<file path="config.mk">
export PLATFORM = ihp-sg13g2
export DESIGN_NAME = mc_control
export DESIGN_NICKNAME = d
export VERILOG_FILES = /design/src/rtl/mc_control.sv
export SDC_FILE = /design/constraint.sdc
export NUM_CORES = 1
export LEC_CHECK = 0
export ABC_AREA = 1
export BUFFER_PORTS_ARGS = -buffer_cell sg13g2_buf_2
export CORE_AREA = 20 20 83 86
export CTS_CLUSTER_DIAMETER = 150
export DETAILED_ROUTE_END_ITERATION = 10
export DIE_AREA = 0 0 103 106
export PLACE_DENSITY = 0.7
export SETUP_SLACK_MARGIN = 0.1
export SLEW_MARGIN = 10
export SYNTH_ARGS = -nofsm -noshare
export SYNTH_HDL_FRONTEND = slang
export SYNTH_SLANG_ARGS = --single-unit
</file>
<file path="constraint.sdc">
create_clock -name clk -period 1.1 [get_ports clk]
set_input_delay 0.22 -clock clk [delete_from_list [all_inputs] [get_ports clk]]
set_output_delay 0.22 -clock clk [all_outputs]
set_load 0.02 [all_outputs]
</file>
<file path="src/rtl/mc_control.sv">
// Multicycle datapath controller: FSM with a memory-wait watchdog and sticky HALT.
// Optional macro MC_CTRL_ADDI_EN adds the addi (001000) execute/writeback states.
module mc_control #(
    parameter int unsigned MEM_WAIT_MAX = 15
) (
    input  logic       clk,
    input  logic       rst,
    input  logic [5:0] op,
    input  logic       zero,
    input  logic       mem_ready,
    output logic       PCWrite,
    output logic       IorD,
    output logic       MemWrite,
    output logic       IRWrite,
    output logic       RegDst,
    output logic       MemtoReg,
    output logic       RegWrite,
    output logic       ALUSrcA,
    output logic [1:0] ALUSrcB,
    output logic [1:0] ALUOp,
    output logic [1:0] PCSrc,
    output logic       err
);

    localparam logic [5:0] OP_RTYPE = 6'b000000;
    localparam logic [5:0] OP_J     = 6'b000010;
    localparam logic [5:0] OP_BEQ   = 6'b000100;
    localparam logic [5:0] OP_LW    = 6'b100011;
    localparam logic [5:0] OP_SW    = 6'b101011;
`ifdef MC_CTRL_ADDI_EN
    localparam logic [5:0] OP_ADDI  = 6'b001000;
`endif

    localparam logic [7:0] WAIT_MAX   = 8'(MEM_WAIT_MAX);
    localparam bit         TIMEOUT_EN = (MEM_WAIT_MAX != 0);

    typedef enum logic [3:0] {
        S_FETCH,
        S_DECODE,
        S_MEMADR,
        S_MEMRD,
        S_MEMWB,
        S_MEMWR,
        S_EXEC,
        S_ALUWB,
        S_BRANCH,
        S_JUMP,
        S_HALT
`ifdef MC_CTRL_ADDI_EN
        ,
        S_ADDIEX,
        S_ADDIWB
`endif
    } state_t;

    state_t     state;
    state_t     state_nxt;
    state_t     cur;
    logic [7:0] wait_cnt;
    logic [7:0] wait_nxt;
    logic       in_wait;
    logic       timeout;
    logic       mr_eff;
    logic       pc_uncond;
    logic       branch;

    // Cycles already spent stalled in the current memory-wait state.
    assign in_wait = (state == S_FETCH) || (state == S_MEMRD) || (state == S_MEMWR);
    assign timeout = TIMEOUT_EN && in_wait && !mem_ready && (wait_cnt == WAIT_MAX);

    always_ff @(posedge clk) begin
        // NOTE: sequential state is updated with non-blocking assignments only.
        if (rst) begin
            state    <= S_FETCH;
            wait_cnt <= '0;
        end else begin
            state    <= state_nxt;
            wait_cnt <= wait_nxt;
        end
    end

    always_comb begin
        // NOTE: defaults first so every path assigns and no latch is inferred.
        state_nxt = state;
        case (state)
            S_FETCH: begin
                if (mem_ready)    state_nxt = S_DECODE;
                else if (timeout) state_nxt = S_HALT;
            end
            S_DECODE: begin
                case (op)
                    OP_LW, OP_SW: state_nxt = S_MEMADR;
                    OP_RTYPE:     state_nxt = S_EXEC;
                    OP_BEQ:       state_nxt = S_BRANCH;
                    OP_J:         state_nxt = S_JUMP;
`ifdef MC_CTRL_ADDI_EN
                    OP_ADDI:      state_nxt = S_ADDIEX;
`endif
                    default:      state_nxt = S_FETCH;
                endcase
            end
            S_MEMADR: state_nxt = (op == OP_SW) ? S_MEMWR : S_MEMRD;
            S_MEMRD: begin
                if (mem_ready)    state_nxt = S_MEMWB;
                else if (timeout) state_nxt = S_HALT;
            end
            S_MEMWB:  state_nxt = S_FETCH;
            S_MEMWR: begin
                if (mem_ready)    state_nxt = S_FETCH;
                else if (timeout) state_nxt = S_HALT;
            end
            S_EXEC:   state_nxt = S_ALUWB;
            S_ALUWB:  state_nxt = S_FETCH;
            S_BRANCH: state_nxt = S_FETCH;
            S_JUMP:   state_nxt = S_FETCH;
`ifdef MC_CTRL_ADDI_EN
            S_ADDIEX: state_nxt = S_ADDIWB;
            S_ADDIWB: state_nxt = S_FETCH;
`endif
            S_HALT:   state_nxt = S_HALT;
            default:  state_nxt = S_FETCH;
        endcase

        // Count only while stalling in place; any move restarts the count at zero.
        wait_nxt = '0;
        if (in_wait && !mem_ready && (state_nxt == state)) begin
            wait_nxt = (wait_cnt == 8'hFF) ? wait_cnt : wait_cnt + 8'd1;
        end
    end

    // While rst is high the outputs already show an idle FETCH cycle.
    assign cur    = rst ? S_FETCH : state;
    assign mr_eff = mem_ready && !rst;

    always_comb begin
        IorD      = 1'b0;
        MemWrite  = 1'b0;
        IRWrite   = 1'b0;
        RegDst    = 1'b0;
        MemtoReg  = 1'b0;
        RegWrite  = 1'b0;
        ALUSrcA   = 1'b0;
        ALUSrcB   = 2'b00;
        ALUOp     = 2'b00;
        PCSrc     = 2'b00;
        pc_uncond = 1'b0;
        branch    = 1'b0;
        err       = 1'b0;
        case (cur)
            S_FETCH: begin
                ALUSrcB   = 2'b01;
                IRWrite   = mr_eff;
                pc_uncond = mr_eff;
            end
            S_DECODE: begin
                ALUSrcB = 2'b11;
                case (op)
                    OP_LW, OP_SW, OP_RTYPE, OP_BEQ, OP_J: err = 1'b0;
`ifdef MC_CTRL_ADDI_EN
                    OP_ADDI: err = 1'b0;
`endif
                    default: err = 1'b1;
                endcase
            end
            S_MEMADR: begin
                ALUSrcA = 1'b1;
                ALUSrcB = 2'b10;
            end
            S_MEMRD: IorD = 1'b1;
            S_MEMWB: begin
                MemtoReg = 1'b1;
                RegWrite = 1'b1;
            end
            S_MEMWR: begin
                IorD     = 1'b1;
                MemWrite = 1'b1;
            end
            S_EXEC: begin
                ALUSrcA = 1'b1;
                ALUOp   = 2'b10;
            end
            S_ALUWB: begin
                RegDst   = 1'b1;
                RegWrite = 1'b1;
            end
            S_BRANCH: begin
                ALUSrcA = 1'b1;
                ALUOp   = 2'b01;
                PCSrc   = 2'b01;
                branch  = 1'b1;
            end
            S_JUMP: begin
                PCSrc     = 2'b10;
                pc_uncond = 1'b1;
            end
`ifdef MC_CTRL_ADDI_EN
            S_ADDIEX: begin
                ALUSrcA = 1'b1;
                ALUSrcB = 2'b10;
            end
            S_ADDIWB: RegWrite = 1'b1;
`endif
            S_HALT:  err = 1'b1;
            default: err = 1'b0;
        endcase
    end

    assign PCWrite = pc_uncond | (branch & zero);

endmodule

</file>
==> impl_metrics.tcl, run 1 <==
set metrics [dict create \
    grt_usage_pct 5.82 \
    drv_fanout 0 \
    fin_crit_ps 1350 \
    hold_viol 0 \
    setup_slack_ps -250 \
    timing.final.max_slew_violations 0 \
    core_um2 3770 \
    cp_max_fo 8 \
    cp_top_family "simple AND/OR/NAND/NOR gates" \
    rr_worst_depth 13 \
    first_global_vias 1124 \
    post-route-period-util_pct 123 \
    crit_path_max_incr_delay_ps 220 \
    start_util_pct 45.5 \
    ys_types 23 \
    synth_area_leaders "dfrbpq_1 34%, nor2_1 11%, nand2_1 9.3%, a21oi_1 6.9%, nor3_1 6.9%" \
    synth_top_area_cell "dfrbpq_1" \
    synth_top_area_share_pct 34.2 \
    cts_tree "done" \
    wl_metal3_mm 1.96 \
    cp-start-kind "flop" \
    most-common-layout-cells "57 x buf_1, 27 x buf_2, 17 x nand2_2" \
    hp-class "in -> reg" \
    drt_iter0_drc 140 \
    clk_latency_ps 170 \
    fin_skew_ps 0.526 \
    worst-path-buf-inv 3 \
    fin_area_um2 2920 \
    worst-setup-path-type "reg -> reg" \
    postCtsHoldBufs 0 \
    first_pass_iters 4 \
    hold_start "rst" \
    cp.arrival_ps 1390 \
    cp-end-kind "flop" \
    clock_sinks 12 \
    place_area_um2 2390 \
    fmax_ghz 0.741 \
    multiInputGateArea_um2 1170 \
    avgSynthCellArea_um2 11.6 \
    hold_depth 2 \
    die_h_um 106 \
    hold_end "state[1]" \
    grt_pass1_wl_mm 6.96 \
    rr_endpoint "wait_cnt[6]" \
    cts.clk_slew.worst_paths_ps 70 \
    taps 0 \
    r2r_start "state[3]" \
    worst_pin_slew_ps 226 \
    route.metal4.wl_um 393 \
    yosysWarnings 1 \
    max-cap-violations 0 \
    seqCellArea_um2 597 \
    p_leak_uw 0.0821 \
    synthesis.area_um2 1720 \
    cpMaxStageDelayCell "dfrbpq_2" \
    dieArea_um2 10900 \
    numPortBuffers 24 \
    rsz0062_at_grt "true" \
    status "finished, violations left" \
    final_common_cell "buf_1" \
    dp_slack_ps -91.4 \
    worstPathCellList "buf_1 > nor2_2 > nand2_2 > nand3_1 > nand3_1 > buf_4 > nand2_2 > nand2_2 > nand2_2 > nor3_2 > nor2b_2 > buf_8 > nor3_2" \
    gp_congestion 0.525 \
    cts.htree.levels 1 \
    vias 1337 \
    ys_ff_latch 12 \
    crit_required_ps 1140 \
    synth_cells 148 \
    cts_buffer_depth 2 \
    dp_hpwl_mm 3.40 \
    cts-root-buf "buf_2" \
    fp.dieW_um 103 \
    rows 16 \
    grt_overflow_total 0 \
    diodes 0 \
    remaining_drc_errors 0 \
    seq_area_frac_synth_pct 34.2 \
    crit_top_cell "nand2_2" \
    cts_buffers 3 \
    boundaryPins 25 \
    drive_gt1_share_pct 39.7 \
    violations "setup timing" \
    area_growth_pct 70.0 \
    wl_per_cell_um 20.7 \
    drt_wl_total_mm 5.23 \
    grt_max_degree 9 \
    drt-metal2-wl_mm 2.87 \
    grt_antenna_before_repair 0 \
    peakVddDrop_uv 4010 \
    slew_headroom_pct 91.0 \
    cellPowerDensity_nw_per_um2 295 \
    fillers 142 \
    via_per_inst 5.31 \
    reg2reg_slack_ps -250 \
    final_antenna_net_count 0 \
    setup_viol 26 \
    fin_nets 263 \
]
## repair_timing
| action | in CTS | in global routing |
|---|---|---|
| gates cloned | 0 | 0 |
| gates resized for setup | 27 | 28 |
| pin swaps | 10 | 9 |
| setup endpoints to repair | 27 | 27 |
| setup buffers | 13 | 7 |
## sequential cells by signal (all words and copies together) (netlist names)
signal / flops
state: 4
wait_cnt: 8
## power breakdown
group,internal (uW),switching (uW)
sequential,593,4.29
combinational,43.6,65.6
clock,64.8,89.7
## layout make-up
| class | count | area share [%] |
|---|---|---|
| clock buffers | 4 | 1.18 |
| inverters | 20 | 4.48 |
| multi-input cells | 112 | 40.1 |
| flip-flops and latches | 12 | 20.5 |
| tie cells | 12 | 2.99 |
| repair buffers | 92 | 30.8 |
## through the flow
step                      utilization (%)  std cells  hold WS, ps  TNS (ps)  total power (uW)
final                                77.3        252          238     -3880               861
after global routing                 77.3        252          232     -5610               884
after CTS                            71.1        245          227     -1830               849
after detailed placement             63.3        228          404      -914               695
after global placement               63.3        228          396      -483               692
after floorplan                         -        159          300         0               655
## metal layers
layer / vias to the layer above / GRT usage [%] / share of wire, %
Metal1: 677 / - / -
Metal3: 62 / 7.83 / 37
Metal2: 598 / 16.8 / 55
Metal5: - / 0 / 0
Metal4: 0 / 0 / 7.5
## synthesized netlist by cell type
master and count:
inv_1 19, xor2_1 2, a21oi_1 13, nand3_1 8, nor2_1 25, nor2b_1 5, and2_1 3, tiehi 1
nor3_2 1, inv_4 1, nand3b_1 1, xnor2_1 2, nand4_1 2, nand2b_1 2, a21o_1 1, nor3_1 13
buf_1 3, nor2b_2 1, nand2_1 22, nor2_2 2, o21ai_1 5, dfrbpq_1 12, nand2_2 4
## cell families after synthesis
kind of cell	after synthesis	share of synthesized area (%)
simple gates	89	43.8
buf+inv	23	7.93
compound gates	19	10.3
flops	12	34.2
xor+xnor	4	3.38
other cells	1	0.423
## how the worst max path moves through the flow
stage / start / to / slack [ps] / depth (start not counted)
6_report: state[3] / wait_cnt[6] / -250 / 13
2_1_floorplan: state[2] / wait_cnt[1] / 20 / 10
4_1_cts: state[3] / err / -130 / 7
3_5_place_dp: state[2] / wait_cnt[4] / -90 / 10
5_1_grt: state[1] / wait_cnt[6] / -310 / 13
3_3_place_gp: state[2] / wait_cnt[6] / -60 / 11
No activity file was read; power rests on OpenSTA's default activity.
==> run 2, diff against run 1 <==
--- a/config.mk
+++ b/config.mk
@@ -11,7 +11,7 @@
 export CTS_CLUSTER_DIAMETER = 150
 export DETAILED_ROUTE_END_ITERATION = 10
 export DIE_AREA = 0 0 103 106
-export PLACE_DENSITY = 0.7
+export PLACE_DENSITY = 0.67
 export SETUP_SLACK_MARGIN = 0.1
 export SLEW_MARGIN = 10
 export SYNTH_ARGS = -nofsm -noshare
==> constraint.sdc (replaced) <==
create_clock -name clk -period 1.64 [get_ports clk]
set_input_delay 0.328 -clock clk [delete_from_list [all_inputs] [get_ports clk]]
set_output_delay 0.328 -clock clk [all_outputs]
set_load 0.02 [all_outputs]
==> impl_metrics.tcl, run 2 (synthesis results as in run 1) <==
set metrics [dict create \
    status "complete, no violations" \
    worst_pin_slew_ps 292 \
    rr_endpoint "wait_cnt[4]" \
    final_util_pct 54.3 \
    cellPowerDensity_nw_per_um2 264 \
    area_growth_pct 19.3 \
    grt_max_degree 9 \
    drt_iter0_drc 44 \
    combinationalPowerShare_pct 9.2 \
    largest_register_ffs 8 \
    timing.final.max_slew_violations 0 \
    taps 0 \
    cp.arrival_ps 1090 \
    cts.clk_slew.worst_paths_ps 60 \
    start_util_pct 45.5 \
    dp_slack_ps 321 \
    wl_per_cell_um 18.1 \
    fmax_ghz 0.703 \
    cts-root-buf "buf_2" \
    vias 968 \
    first_pass_iters 4 \
    cts_buffer_depth 2 \
    drive_gt1_share_pct 20.4 \
    final_common_cell "buf_2" \
    top_regs "wait_cnt: 8 flops, state: 4 flops" \
    grt_usage_pct 4.61 \
    dieArea_um2 10900 \
    setup_viol 0 \
    grt_antenna_before_repair 0 \
    power.switching_uw 88.8 \
    final_antenna_net_count 0 \
    post-route-period-util_pct 86.7 \
    r2r_start "state[2]" \
    via_per_inst 5.20 \
    fin_setup_tns_ps 0 \
    route.metal4.wl_um 31 \
    die_h_um 106 \
    hold_viol 0 \
    numPortBuffers 24 \
    core_um2 3770 \
    cp-start-kind "flop" \
    clkPwrFrac_pct 17.0 \
    drt_wl_total_mm 3.37 \
    peakVddDrop_uv 2600 \
    p_leak_uw 0.111 \
    gp_congestion 0.497 \
    drv_fanout 0 \
    drt-metal2-wl_mm 1.96 \
    reg2reg_slack_ps 300 \
    hold_start "wait_cnt[7]" \
    setup_slack_ps 218 \
    most-common-layout-cells "27 x buf_2, 24 x nor2_1, 21 x nand2_1" \
    diodes 0 \
    fin_crit_ps 1420 \
    fin_skew_ps 2.73 \
    grt_pass1_wl_mm 5.54 \
    remaining_drc_errors 0 \
    cp-end-kind "primary output" \
    p_sw_share_pct 16.4 \
    crit_required_ps 1310 \
    cts_tree "done" \
    fin_nets 198 \
    max_flop_register "wait_cnt" \
    boundaryPins 25 \
    cp_max_fo 5 \
    hold_end "wait_cnt[7]" \
    max-cap-violations 0 \
    fin_area_um2 2050 \
    rsz0062_at_grt "true" \
    worst-setup-path-type "reg -> out" \
    hp-class "reg -> reg" \
    holdWs_ps 348 \
    seqPwrFrac_pct 73.8 \
    cts_buffers 3 \
    place_area_um2 2010 \
    dp_hpwl_mm 2.87 \
    grt_overflow_total 0 \
    clk_latency_ps 170 \
    internal-power_uw 452 \
    slew_headroom_pct 88.4 \
    cts.htree.levels 1 \
    hold_depth 2 \
    fp.dieW_um 103 \
    wl_metal3_mm 1.38 \
    rows 16 \
    rr_worst_depth 11 \
    first_global_vias 984 \
    clock_sinks 12 \
]
-- run 2: worst max path at each step --
stage / from / end / cells past startpoint / slack (ps)
floorplan: state[1] / ALUSrcA / 7 / 440
global placement: wait_cnt[1] / wait_cnt[6] / 10 / 350
detailed placement: state[2] / wait_cnt[4] / 11 / 320
CTS: state[1] / ALUSrcA / 8 / 180
global route: state[1] / ALUSrcA / 8 / 90
finish: state[1] / ALUSrcA / 8 / 220
-- run 2: through the flow --
stage                     std cells  total power (uW)
after floorplan                 159               436
after global placement          182               455
after detailed placement        182               455
after CTS                       185               544
after global routing            186               563
final                           186               541
-- run 2: power by group through the flow --
stage / Combinational (uW) / Sequential [uW] / Clock [uW]
floorplan: 29.9 / 406 / 0
global placement: 48.0 / 407 / 0
detailed placement: 48.5 / 407 / 0
CTS: 48.7 / 399 / 96.7
global route: 55.6 / 398 / 110
finish: 49.6 / 399 / 92.0
-- run 2: area by class of cell --
type | instances | area (um^2)
fillers | 246 | 1730
multi-input cells | 112 | 992
flip-flops and latches | 12 | 588
repair buffers | 27 | 240
inverters | 20 | 114
tie cells | 12 | 87.1
clock buffers | 3 | 27.2
-- run 2: critical path, stage by stage, from the launching register on --
cell and delay (ps):
dfrbpq_1 240, inv_1 70, nor2_1 140, nand2_2 100, nor2_1 70, inv_1 50, nor2_1 80, nand3b_1 90
buf_2 110
-- run 2: metal layers --
layer | up-vias | part of all wire [%] | global-route usage [%]
Metal3 | 11 | 41 | 7.18
Metal4 | 2 | 0.92 | 0
Metal2 | 410 | 58 | 12.0
Metal5 | - | 0.21 | 0
Metal1 | 545 | - | -
-- run 2: timing repair --
action,in CTS,in global routing
hold buffers,0,0
setup endpoints to repair,0,3
setup buffers,0,1
gates resized for setup,0,2
==> run 3, diff against run 2 <==
==> constraint.sdc (replaced) <==
create_clock -name clk -period 1.5 [get_ports clk]
set_input_delay 0.3 -clock clk [delete_from_list [all_inputs] [get_ports clk]]
set_output_delay 0.3 -clock clk [all_outputs]
set_load 0.02 [all_outputs]
==> impl_metrics.tcl, run 3 (synthesis results as in run 1) <==
set metrics [dict create \
    vias 985 \
    cp.arrival_ps 1370 \
    peakVddDrop_uv 2030 \
    seqPwrFrac_pct 73.6 \
    drv_fanout 0 \
    most-common-layout-cells "27 x buf_2, 21 x nor2_1, 20 x nand2_1" \
    power_uw 594 \
    numPortBuffers 24 \
    die_h_um 106 \
    worst-setup-path-type "reg -> reg" \
    max_flop_register "wait_cnt" \
    max-cap-violations 0 \
    grt_antenna_before_repair 0 \
    grt_max_degree 9 \
    status "complete, no violations" \
    combinationalPowerShare_pct 9.3 \
    drt_wl_total_mm 3.53 \
    power.switching_uw 99.1 \
    cts_buffers 3 \
    hold_end "wait_cnt[7]" \
    internal-power_uw 495 \
    setup_viol 0 \
    cellPowerDensity_nw_per_um2 279 \
    hold_start "wait_cnt[7]" \
    diodes 0 \
    first_pass_iters 4 \
    rr_endpoint "wait_cnt[6]" \
    wl_per_cell_um 18.2 \
    boundaryPins 25 \
    grt_usage_pct 4.68 \
    fp.dieW_um 103 \
    cts.clk_slew.worst_paths_ps 60 \
    cp-start-kind "flop" \
    core_um2 3770 \
    rows 16 \
    crit_path_max_incr_delay_ps 220 \
    top_regs "wait_cnt: 8 flops, state: 4 flops" \
    final_antenna_net_count 0 \
    fmax_ghz 0.760 \
    clk_latency_ps 170 \
    cts_tree "done" \
    rsz0062_at_grt "true" \
    rr_worst_depth 10 \
    p_leak_uw 0.110 \
    hp-class "reg -> reg" \
    grt_overflow_total 0 \
    worst_pin_slew_ps 336 \
    crit_required_ps 1550 \
    first_global_vias 1011 \
    cpMaxStageDelayCell "dfrbpq_2" \
    timing.final.max_slew_violations 0 \
    via_per_inst 5.08 \
    p_sw_share_pct 16.7 \
    largest_register_ffs 8 \
    fin_nets 206 \
    cts-root-buf "buf_2" \
    fin_setup_tns_ps 0 \
    cts.htree.levels 1 \
    post-route-period-util_pct 87.7 \
    reg2reg_slack_ps 180 \
    dp_hpwl_mm 2.82 \
    clkPwrFrac_pct 17.1 \
    area_growth_pct 24.0 \
    dieArea_um2 10900 \
    fin_skew_ps 2.03 \
    taps 0 \
    cp-end-kind "flop" \
    hold_depth 2 \
    fin_crit_ps 1320 \
    cp_max_fo 8 \
    hold_viol 0 \
    start_util_pct 45.5 \
    r2r_start "state[2]" \
    clock_sinks 12 \
    gp_congestion 0.497 \
    drive_gt1_share_pct 23.7 \
    worstPathCellList "nor2_2 > buf_1 > nand2_2 > nand3_1 > nand3_1 > buf_1 > a21oi_1 > nor3_2 > nor2b_2 > nor3_1" \
    cts_buffer_depth 2 \
    remaining_drc_errors 0 \
    drt_iter0_drc 38 \
    slew_headroom_pct 86.6 \
    final_common_cell "buf_2" \
    grt_pass1_wl_mm 5.72 \
]
==> run 3: worst max-delay path by stage <==
stage | from | endpoint | slack (ps)
after global placement | wait_cnt[1] | wait_cnt[6] | 210
after detailed placement | state[2] | wait_cnt[0] | 160
after floorplan | state[1] | ALUSrcA | 330
after global routing | state[3] | wait_cnt[4] | 50
final | state[2] | wait_cnt[6] | 180
after CTS | state[3] | err | 140
==> run 3: through the flow <==
step | hold slack (ps) | utilization, % | instances | setup WS (ps) | instance area (um^2)
CTS | 350 | 54.2 | 185 | 140 | 2040
global route | 377 | 56.4 | 194 | 53.5 | 2130
detailed placement | 332 | 53.2 | 182 | 159 | 2010
finish | 343 | 56.4 | 194 | 184 | 2130
global placement | 330 | 53.2 | 182 | 213 | 2010
floorplan | 300 | - | 159 | 326 | 1800
==> run 3: area by class of cell <==
| type | count | area (um^2) |
|---|---|---|
| Multi-Input combinational cell | 112 | 1010 |
| Timing Repair Buffer | 35 | 298 |
| Inverter | 20 | 114 |
| Fill cell | 232 | 1650 |
| Clock buffer | 3 | 27.2 |
| Tie cell | 12 | 87.1 |
| Sequential cell | 12 | 593 |
==> run 3: worst max-delay path, delay by kind of cell (launching register included) <==
kind                   cells  cell delay, ps
and+or+nand+nor            7             650
DFF                        1             220
buffers and inverters      2             220
AOI/OAI and AO/OA          1             110
==> run 3: power by group through the flow <==
stage / combinational, uW / clock (uW) / sequential [uW]
floorplan: 32.7 / 0 / 444
global placement: 52.5 / 0 / 444
detailed placement: 53.0 / 0 / 445
CTS: 53.7 / 106 / 436
global route: 61.8 / 119 / 436
finish: 55.0 / 102 / 437
==> run 3: what timing repair did <==
item | in CTS | in global routing
gates resized for setup | 3 | 7
hold endpoints to repair | 0 | 0
pin swaps | 0 | 5
setup buffers | 0 | 9
setup endpoints to repair | 3 | 12
hold buffers | 0 | 0
==> run 3: metal layers <==
| layer | vias up | share of wire (%) | routed length (um) | track usage, % |
|---|---|---|---|---|
| Metal3 | 8 | 40 | 1410 | 7.31 |
| Metal4 | 0 | 0.88 | 31 | 0 |
| Metal1 | 559 | - | - | - |
| Metal2 | 418 | 59 | 2090 | 12.1 |
| Metal5 | - | 0 | 0 | 0 |
